`src/rtl/svi_iso_feedthru_pipe.sv`:
```
// Multi-channel retiming feedthrough between power domains with an isolation handshake.
// In-flight data is drained before iso_ack is granted, and outputs are clamped while isolated.
module svi_iso_feedthru_pipe #(
   parameter int               N_CH       = 2,
   parameter int               WIDTH      = 4,
   parameter int               DEPTH      = 2,
   parameter logic [WIDTH-1:0] CLAMP_VAL  = '0,
   parameter int               SETTLE_CYC = 4
) (
   input  logic                    ck,
   input  logic                    arst,
   input  logic [N_CH-1:0]         src_valid,
   input  logic [N_CH*WIDTH-1:0]   src_data,
   input  logic                    iso_req,
   output logic                    iso_ack,
   output logic [N_CH-1:0]         dst_valid,
   output logic [N_CH*WIDTH-1:0]   dst_data,
   output logic                    busy,
   output logic                    iso_viol
);

   localparam int CW = (SETTLE_CYC > 0) ? $clog2(SETTLE_CYC + 1) : 1;

   typedef enum logic [1:0] {
      RUN   = 2'd0,
      DRAIN = 2'd1,
      ISO   = 2'd2,
      WAKE  = 2'd3
   } state_t;

   state_t                 state_q;
   logic [CW-1:0]          cnt_q;
   logic                   iso_ack_q;
   logic                   viol_q;

   logic [N_CH-1:0]        vld_q [DEPTH];
   logic [N_CH*WIDTH-1:0]  dat_q [DEPTH];

   logic                   accept;
   logic                   any_vld;
   logic                   pass;

   assign accept = (state_q == RUN);
   assign pass   = (state_q == RUN) || (state_q == DRAIN);

   // Data is captured every cycle regardless of valid; only the valid bits are gated.
   always_ff @(posedge ck or negedge arst) begin
      if (!arst) begin
         for (int k = 0; k < DEPTH; k++) begin
            vld_q[k] <= '0;
            dat_q[k] <= '0;
         end
      end else begin
         vld_q[0] <= src_valid & {N_CH{accept}};
         dat_q[0] <= src_data;
         for (int k = 1; k < DEPTH; k++) begin
            vld_q[k] <= vld_q[k-1];
            dat_q[k] <= dat_q[k-1];
         end
      end
   end

   always_comb begin
      any_vld = 1'b0;
      for (int k = 0; k < DEPTH; k++) begin
         any_vld = any_vld | (|vld_q[k]);
      end
   end

   always_ff @(posedge ck or negedge arst) begin
      if (!arst) begin
         state_q   <= WAKE;
         cnt_q     <= '0;
         iso_ack_q <= 1'b1;
         viol_q    <= 1'b0;
      end else begin
         if ((|src_valid) && (state_q != RUN)) begin
            viol_q <= 1'b1;
         end
         case (state_q)
            RUN: begin
               if (iso_req) begin
                  state_q <= DRAIN;
               end
            end
            DRAIN: begin
               // Drain completes even if iso_req drops meanwhile.
               if (!any_vld) begin
                  state_q   <= ISO;
                  iso_ack_q <= 1'b1;
               end
            end
            ISO: begin
               if (!iso_req) begin
                  state_q <= WAKE;
                  cnt_q   <= '0;
               end
            end
            WAKE: begin
               if (iso_req) begin
                  state_q <= ISO;
                  cnt_q   <= '0;
               end else if (cnt_q == CW'(SETTLE_CYC)) begin
                  state_q   <= RUN;
                  iso_ack_q <= 1'b0;
               end else begin
                  cnt_q <= cnt_q + 1'b1;
               end
            end
            default: begin
               state_q   <= WAKE;
               cnt_q     <= '0;
               iso_ack_q <= 1'b1;
            end
         endcase
      end
   end

   genvar gi;
   generate
      for (gi = 0; gi < N_CH; gi++) begin : g_out
         assign dst_valid[gi]                 = pass & vld_q[DEPTH-1][gi];
         assign dst_data[gi*WIDTH +: WIDTH]   = pass ? dat_q[DEPTH-1][gi*WIDTH +: WIDTH] : CLAMP_VAL;
      end
   endgenerate

   assign iso_ack  = iso_ack_q;
   assign busy     = any_vld;
   assign iso_viol = viol_q;

endmodule

```
`config.mk`:
```
export PLATFORM = asap7
export DESIGN_NAME = svi_iso_feedthru_pipe
export DESIGN_NICKNAME = d
export VERILOG_FILES = /design/src/rtl/svi_iso_feedthru_pipe.sv
export SDC_FILE = /design/constraint.sdc
export NUM_CORES = 1
export LEC_CHECK = 0
export BUFFER_PORTS_ARGS = -buffer_cell BUFx2_ASAP7_75t_R
export CORE_MARGIN = 3
export CORE_UTILIZATION = 50
export CORNER = WC
export CTS_BUF_LIST = BUFx4_ASAP7_75t_R
export CTS_CLUSTER_SIZE = 24
export DETAILED_ROUTE_END_ITERATION = 12
export PLACE_DENSITY_LB_ADDON = 0.1
export SLEW_MARGIN = 20
export SYNTH_ARGS = -nofsm -noshare
export SYNTH_HDL_FRONTEND = slang
export SYNTH_SLANG_ARGS = --single-unit
```
`constraint.sdc`:
```
# times in ps, capacitances in fF
create_clock -name ck -period 480 [get_ports ck]
set_clock_uncertainty 5 [all_clocks]
set_input_delay 96 -clock ck [delete_from_list [all_inputs] [get_ports ck]]
set_output_delay 96 -clock ck [all_outputs]
set_load 3 [all_outputs]
```
# Word level (Yosys, flattened, before mapping)
# Index checks and enable logic that the tools add are counted.
dict set report classes {
  add_sub_neg 1
  n_bitwise 4
  eq_ne 11
  reduce_logical 12
  mux 16
}
# cell count
set ops {}
lappend ops {{$mux W2} 5}
lappend ops {{$ne A2 B2 Y1 const B} 5}
lappend ops {{$mux W3} 3}
lappend ops {{$mux W4} 2}
lappend ops {{$pmux W2 S4} 1}
lappend ops {{$reduce_and A4 Y1} 2}
lappend ops {{$ne A3 B3 Y1 const B} 2}
lappend ops {{$pmux W3 S2} 1}
lappend ops {{$reduce_bool A2 Y1} 3}
lappend ops {{$reduce_or A2 Y1} 3}
lappend ops {{$eq A2 B2 Y1 const B} 2}
lappend ops {{$add A3 B1 Y3 const B} 1}
lappend ops {{$eq A3 B3 Y1 const B} 1}
lappend ops {{$mux W1} 3}
lappend ops {{$reduce_and A3 Y1} 1}
lappend ops {{$and A1 B1 Y1} 2}
lappend ops {{$and A2 B2 Y2} 1}
lappend ops {{$eq A2 B1 Y1 const B} 1}
lappend ops {{$logic_not A2 Y1} 1}
lappend ops {{$pmux W1 S2} 1}
lappend ops {{$logic_and A1 B1 Y1} 1}
lappend ops {{$logic_or A1 B1 Y1} 1}
lappend ops {{$or A1 B1 Y1} 1}
dict set report totals {
  regBits 27
  output_inout_bits 13
}

# Logic depth before layout (Yosys ltp)
# Gate-level depths: netlist (run 1).
dict set report depth {
  ltp_word 4
  mapped_depth 5
  ltp_nobuf 4
}

# Worst setup path after synthesis (run 1)
# OpenSTA, ideal clock, no wires.
dict set report synth_path {
  path_kind {register to output}
  from {register state_q[1]}
  to {output port dst_data[0]}
  path_buffers 2
  path_stages_with_launch 4
  slack_ps 133.0
  arrival_time_ps 246.0
  t_required_ps 379.0
  path_cell_list {DFFASRHQNx1 BUFx2 BUFx2 AND2x2}
}
dict set report synth_between {
  elab_chain_len 3
}
# item line
set synth_rtl {}
lappend synth_rtl {{start: declaration} 31} ;# state_t state_q;
lappend synth_rtl {{start signal: assignment} 72} ;# state_q <= WAKE;
lappend synth_rtl {{start signal: assignment} 83} ;# state_q <= DRAIN;
lappend synth_rtl {{start signal: assignment} 89} ;# state_q <= ISO;
lappend synth_rtl {{$eq A2 B1 Y1 or $logic_not A2 Y1 (tied branches)} 44} ;# assign pass = (state_q == RUN) || (state_q == DRAIN);
lappend synth_rtl {{$logic_or A1 B1 Y1 *} 44}
lappend synth_rtl {{$mux W4 *} 123} ;# assign dst_data[gi*WIDTH +: WIDTH] = pass ? dat_q[DEPTH-1][gi*WIDTH +: WIDTH] : CLAMP_VAL;
lappend synth_rtl {{end: declaration} 17} ;# output logic [N_CH*WIDTH-1:0] dst_data,
# Mark *: on every way between the ends. The rest lies on a longest branch, timed or not.

# Worst setup path after layout (run 1)
dict set report layout_path {
  from {register state_q[1]}
  to {output port dst_data[1]}
}
# Same word-level chain as after synthesis.

==> results of run 1 <==
## cells in the mapped netlist
cell type    count  area [µm²]
OAI21x1          2      0.2333
BUFx2            2      0.1458
OR3x1            4      0.3499
OA211x2          1      0.1166
DFFASRHQNx1     27       10.24
TIEHIx1          1     0.04374
OR2x2            2      0.1750
AND3x1           2      0.1750
AND4x1           1      0.1021
INVx1           25       1.094
OA21x2           3      0.3062
NAND2x1          3      0.2624
AO21x1           5      0.4374
OR4x1            1      0.1021
AOI21x1          1      0.1166
AND2x2          12       1.050
OAI22x1          1      0.1458
INVx2            2      0.1166
BUFx6f           1      0.1458
NOR2x1           1     0.08748
## stage by stage
step	area, µm²	worst slack, ps	hold WS (ps)	instances	util
after floorplan	16.58	133.0	48.16	123	-
after global placement	19.29	127.2	62.49	184	0.6827
after detailed placement	19.29	120.0	62.87	184	0.6827
after CTS	19.68	26.05	5.249	188	0.6966
after global routing	19.68	16.18	1.322	188	0.6966
final	19.68	28.54	6.320	188	0.6966
## cell type report
| type | instances | share of cell area |
|---|---|---|
| Clock buffer | 3 | 0.01556 |
| Clock inverter | 1 | 0.004444 |
| Inverter | 27 | 0.06148 |
| Multi-Input combinational cell | 39 | 0.1859 |
| Sequential cell | 27 | 0.5200 |
| Tap cell | 38 | 0.05630 |
| Tie cell | 27 | 0.06000 |
| Timing Repair Buffer | 26 | 0.09630 |
## registers in the layout, summed over array words and instances, names as in the netlist
name and cells:
vld_q 4, dat_q 16, cnt_q 3, iso_viol 1, state_q 2, iso_ack 1
## path summary, 6_finish.rpt
path	start	to	slack [ps]	depth (start not counted)
max	state_q[1]	dst_data[1]	29	2
min	src_data[7]	dat_q[15]	6	1
max reg2reg	state_q[1]	cnt_q[2]	149	3
min reg2reg	dat_q[10]	dat_q[2]	59	1
max in group asynchronous	arst	iso_ack	348	1
min in group asynchronous	arst	dat_q[8]	34	1
## cell families after synthesis
family | share of synthesized area
buffers and inverters | 0.09726
AND/OR/NAND/NOR | 0.1492
AO/OA/AOI/OAI | 0.08782
other | 0.002833
flip-flops | 0.6629
## routing by layer
metal	wire length, µm	up-vias
M2	83	477
M7	0	-
M1	-	363
M3	136	43
M6	0	2
M4	39	20
M5	24	2
## power by group
group,internal [mW],switching [mW]
sequential,0.0402,0.00143
clock,0.00975,0.0155
combinational,0.00338,0.00487
total,0.0533,0.0218
## worst max-delay path: stages, from the launching register on
cell and delay (ps):
DFFASRHQNx1 166, AND2x2 65, BUFx2 39
==> impl_metrics.csv, run 1 <==
group,metric,value,unit
clock_tree,numCtsBuffers,3,
route,wl,283,µm
global_routing,use_m4,0.02176,
route,drc,0,
cells_and_area,fin_nets,164,
floorplanning,fp.dieH,11.56,µm
global_routing,grt_busiest_layer,"M3",
pwr,finalPower,75.36,µW
yosys,ys_types,20,
worst_hold_path,hp-class,"input port to flop",
floorplanning,fp.coreArea,28.26,µm²
timing,maxSlewViolCount,0,
clock_tree,cts_setup_buffers,0,
floorplanning,pin_count,26,
pwr,power_density,3828,nW/µm²
global_routing,grt_pass1_vias,947,
clock_tree,cts_resized,0,
clock_tree,clock_latency,78,ps
clock_tree,path_clk_slew,42,ps
timing,fin_crit,451.5,ps
critical_path,worstSetupPathType,"flop to output pin",
global_routing,grt_max_degree,28,
global_routing,grt_util_m3,0.04974,
clock_tree,cts_root_buf,"BUFx4",
route,antenna_left,0,
route,drt_iter0_drc,18,
global_routing,use_m2,0.04584,
floorplanning,die-area,133.6,µm²
placed_design,gp_congestion,0.4789,
floorplanning,dieWidth,11.56,µm
route,avgViaCountPerCell,4.824,
timing,finalHoldViolations,0,
clock_tree,htree_levels,1,
global_routing,grtUsageTotal,0.02683,
pwr,ir_drop,0.002354,V
critical_path,start_kind,"flop",
clock_tree,cts.sinks,27,
pwr,p_leak,189.4,nW
placed_design,port_buffers,25,
timing,rsz0062_at_grt,"no",
clock_tree,cts_tree,"done",
timing,fin_setup_tns,0,ps
timing,worstMarginPinSlew,180.9,ps
timing,setup_viol,0,
yosys,synth_area_per_cell,0.1592,µm²
yosys,synth_cells,97,
route,via_count,907,
cells_and_area,seqCellArea,10.24,µm²
yosys,ys_seq_area_frac,0.6629,
clock_tree,ctsLongestPathBuffers,2,
cells_and_area,syn_to_final_growth,27.48,%
cells_and_area,antennaDiodeCount,0,
floorplanning,start_util,0.5464,
clock_tree,postCtsHoldBufs,0,
cells_and_area,multi_input_area,3.660,µm²
global_routing,grt_pass1_wl,457,µm
yosys,ys_warn_count,1,
route,wl_per_cell,1.505,µm
cells_and_area,final_layout_size_suffix_gt1_frac,0.3333,
timing,relSlewSlack,0.4345,
cells_and_area,final_cell_mix,"DFFASRHQNx1 (27), TIEHIx1 (27), BUFx2 (26)",
critical_path,crit_path_end_kind,"output pin",
timing,min_period_over_period,0.9405,
cells_and_area,fill_cells,159,
yosys,synth_area,15.44,µm²
critical_path,worstPathArrival,350,ps
timing,fmax,2.215,GHz
global_routing,overflow,0,
job,drv_cap,0,
critical_path,required,379,ps
yosys,synth.ff_latch_count,27,
route,dr.pass1.iters,4,
critical_path,crit_path_max_fanout,17,
status,status,"completed",
floorplanning,fp-row-count,19,
placed_design,dp_hpwl,234.7,µm
Note: power is estimated with default switching activity, not from simulation.
==> run 2: changes to the inputs <==
--- a/config.mk
+++ b/config.mk
@@ -6,8 +6,10 @@
 export NUM_CORES = 1
 export LEC_CHECK = 0
 export BUFFER_PORTS_ARGS = -buffer_cell BUFx2_ASAP7_75t_R
+export CELL_PAD_IN_SITES_DETAIL_PLACEMENT = 2
+export CELL_PAD_IN_SITES_GLOBAL_PLACEMENT = 2
 export CORE_MARGIN = 3
-export CORE_UTILIZATION = 50
+export CORE_UTILIZATION = 40
 export CORNER = WC
 export CTS_BUF_LIST = BUFx4_ASAP7_75t_R
 export CTS_CLUSTER_SIZE = 24
==> run 2 against run 1 <==
Against the previous run:
- largest cell class unchanged
- hold slack worse by 0.23 ps
- clock power hardly changed
- cell count is 3.2% higher
- critical endpoint is now dst_data[4]
- non-clock buffer count stayed put
- maximum frequency is 0.50% lower
- count of clock-buffer cells in the layout stayed put
- sequential share of layout area is 0.46 points lower
- wire length is 20% higher
- global-route usage is 0.21 points higher
- sequential power hardly changed
- cell area is 0.89% higher
- combinational power is 1% higher
==> impl_metrics.csv, run 2 (synthesis gave the netlist of run 1 again) <==
group,metric,value,unit
placed_design,gp_congestion,0.4826,
route,antenna_left,0,
global_routing,overflow,0,
placed_design,place_inst,190,
route,dr.pass1.iters,2,
global_routing,grt_max_degree,28,
timing,setup_viol,0,
timing,hold_ws,6.093,ps
clock_tree,cts_tree,"done",
pwr,p_leak,189.4,nW
pwr,ir_drop,0.001335,V
job,drv_cap,0,
cells_and_area,top_regs,"dat_q (16), vld_q (4), cnt_q (3)",
cells_and_area,syn_to_final_growth,28.61,%
critical_path,required,379,ps
floorplanning,fp.coreArea,36.57,µm²
cells_and_area,antennaDiodeCount,0,
cells_and_area,final_cells,194,
timing,finalHoldViolations,0,
floorplanning,start_util,0.4222,
clock_tree,cts_setup_buffers,0,
worst_hold_path,holdPathEnd,"dat_q[12]",
timing,maxSlewViolCount,0,
timing,worstMarginPinSlew,185.7,ps
worst_hold_path,hp-class,"input port to flop",
timing,min_period_over_period,0.9453,
critical_path,crit_path_top_delay_cell,"DFFASRHQNx1",
route,wl_per_cell,1.747,µm
clock_tree,path_clk_slew,42,ps
timing,fin_ws,26.25,ps
pwr,power_density,3809,nW/µm²
floorplanning,pin_count,26,
cells_and_area,regMostFlops,"dat_q",
cells_and_area,final_cell_mix,"DFFASRHQNx1 (27), TIEHIx1 (27), BUFx2 (26)",
critical_path,r2r_start,"state_q[1]",
floorplanning,die-area,149.1,µm²
timing,fin_setup_tns,0,ps
placed_design,dp_slack,118.8,ps
critical_path,r2r_setup_slack,147,ps
floorplanning,fp.dieH,12.21,µm
cells_and_area,fill_cells,259,
clock_tree,cts.sinks,27,
status,status,"completed",
clock_tree,htree_levels,1,
critical_path,reg2regPathDepth,3,
route,via_count,938,
floorplanning,dieWidth,12.21,µm
global_routing,grtUsageTotal,0.02897,
global_routing,grt_pass1_vias,1050,
worst_hold_path,min_path_cells,1,
clock_tree,cts_root_buf,"BUFx4",
placed_design,port_buffers,25,
global_routing,grt_pass1_wl,534,µm
critical_path,crit_path_max_fanout,17,
cells_and_area,largest_reg_flops,16,
cells_and_area,fin_nets,164,
critical_path,start_kind,"flop",
timing,fin_crit,453.7,ps
route,drc,0,
critical_path,r2r-end,"cnt_q[2]",
critical_path,max_stage_delay,167,ps
placed_design,dp_hpwl,287,µm
cells_and_area,final_layout_size_suffix_gt1_frac,0.3333,
critical_path,worstPathArrival,353,ps
timing,fmax,2.204,GHz
route,avgViaCountPerCell,4.835,
clock_tree,numCtsBuffers,3,
route,wl,339,µm
worst_hold_path,hold_start,"src_data[4]",
clock_tree,clock_latency,79,ps
clock_tree,cts_resized,0,
floorplanning,fp-row-count,22,
route,drt_iter0_drc,20,
pwr,finalPower,75.63,µW
critical_path,crit_chain,"AND2x2, BUFx2",
clock_tree,postCtsHoldBufs,0,
timing,rsz0062_at_grt,"no",
timing,relSlewSlack,0.4197,
critical_path,worstSetupPathType,"flop to output pin",
critical_path,crit_path_end_kind,"output pin",
clock_tree,ctsLongestPathBuffers,2,
run 2: cell counts in the layout (fill, tap and decap cells not counted):
No cell type changed its count.
run 2: report_power, final:
group          total, mW  internal [mW]  switching [mW]
combinational    0.00848        0.00338         0.00498
sequential        0.0417         0.0402         0.00144
clock             0.0254        0.00975          0.0157
run 2: worst max-delay path by stage:
stage                     startpoint          end  slack [ps]  depth (start not counted)
after CTS                 state_q[1]  dst_data[4]          24                          2
after global placement    state_q[1]  dst_data[0]         125                          2
after detailed placement  state_q[1]  dst_data[4]         119                          2
final                     state_q[1]  dst_data[4]          26                          2
after floorplan           state_q[1]  dst_data[0]         133                          3
after global routing      state_q[1]  dst_data[4]          13                          2
run 2: through the flow:
stage,area (µm²),utilization
after global routing,19.86,0.5431
after CTS,19.86,0.5431
after global placement,19.46,0.5323
after floorplan,16.58,-
after detailed placement,19.46,0.5323
final,19.86,0.5431
run 2: routing by layer:
metal,track usage,up-vias,wire length (µm)
M6,0,0,0
M5,0.01595,0,28
M1,-,363,-
M3,0.06124,37,169
M4,0.01807,19,32
M7,0,-,0
M2,0.04656,519,109
run 2: layout make-up:
| type | count | area (µm²) | share of cell area |
|---|---|---|---|
| Timing Repair Buffer | 26 | 1.895 | 0.09545 |
| Clock inverter | 1 | 0.08748 | 0.004405 |
| Clock buffer | 3 | 0.3062 | 0.01542 |
| Inverter | 27 | 1.210 | 0.06094 |
| Tie cell | 27 | 1.181 | 0.05947 |
| Sequential cell | 27 | 10.24 | 0.5154 |
| Tap cell | 44 | 1.283 | 0.06461 |
| Multi-Input combinational cell | 39 | 3.660 | 0.1843 |
run 2: critical path, delay by kind of cell (launching register included):
kind,cells,cell delay (ps)
buffers and inverters,1,38
flip-flops,1,167
AND/OR/NAND/NOR,1,65
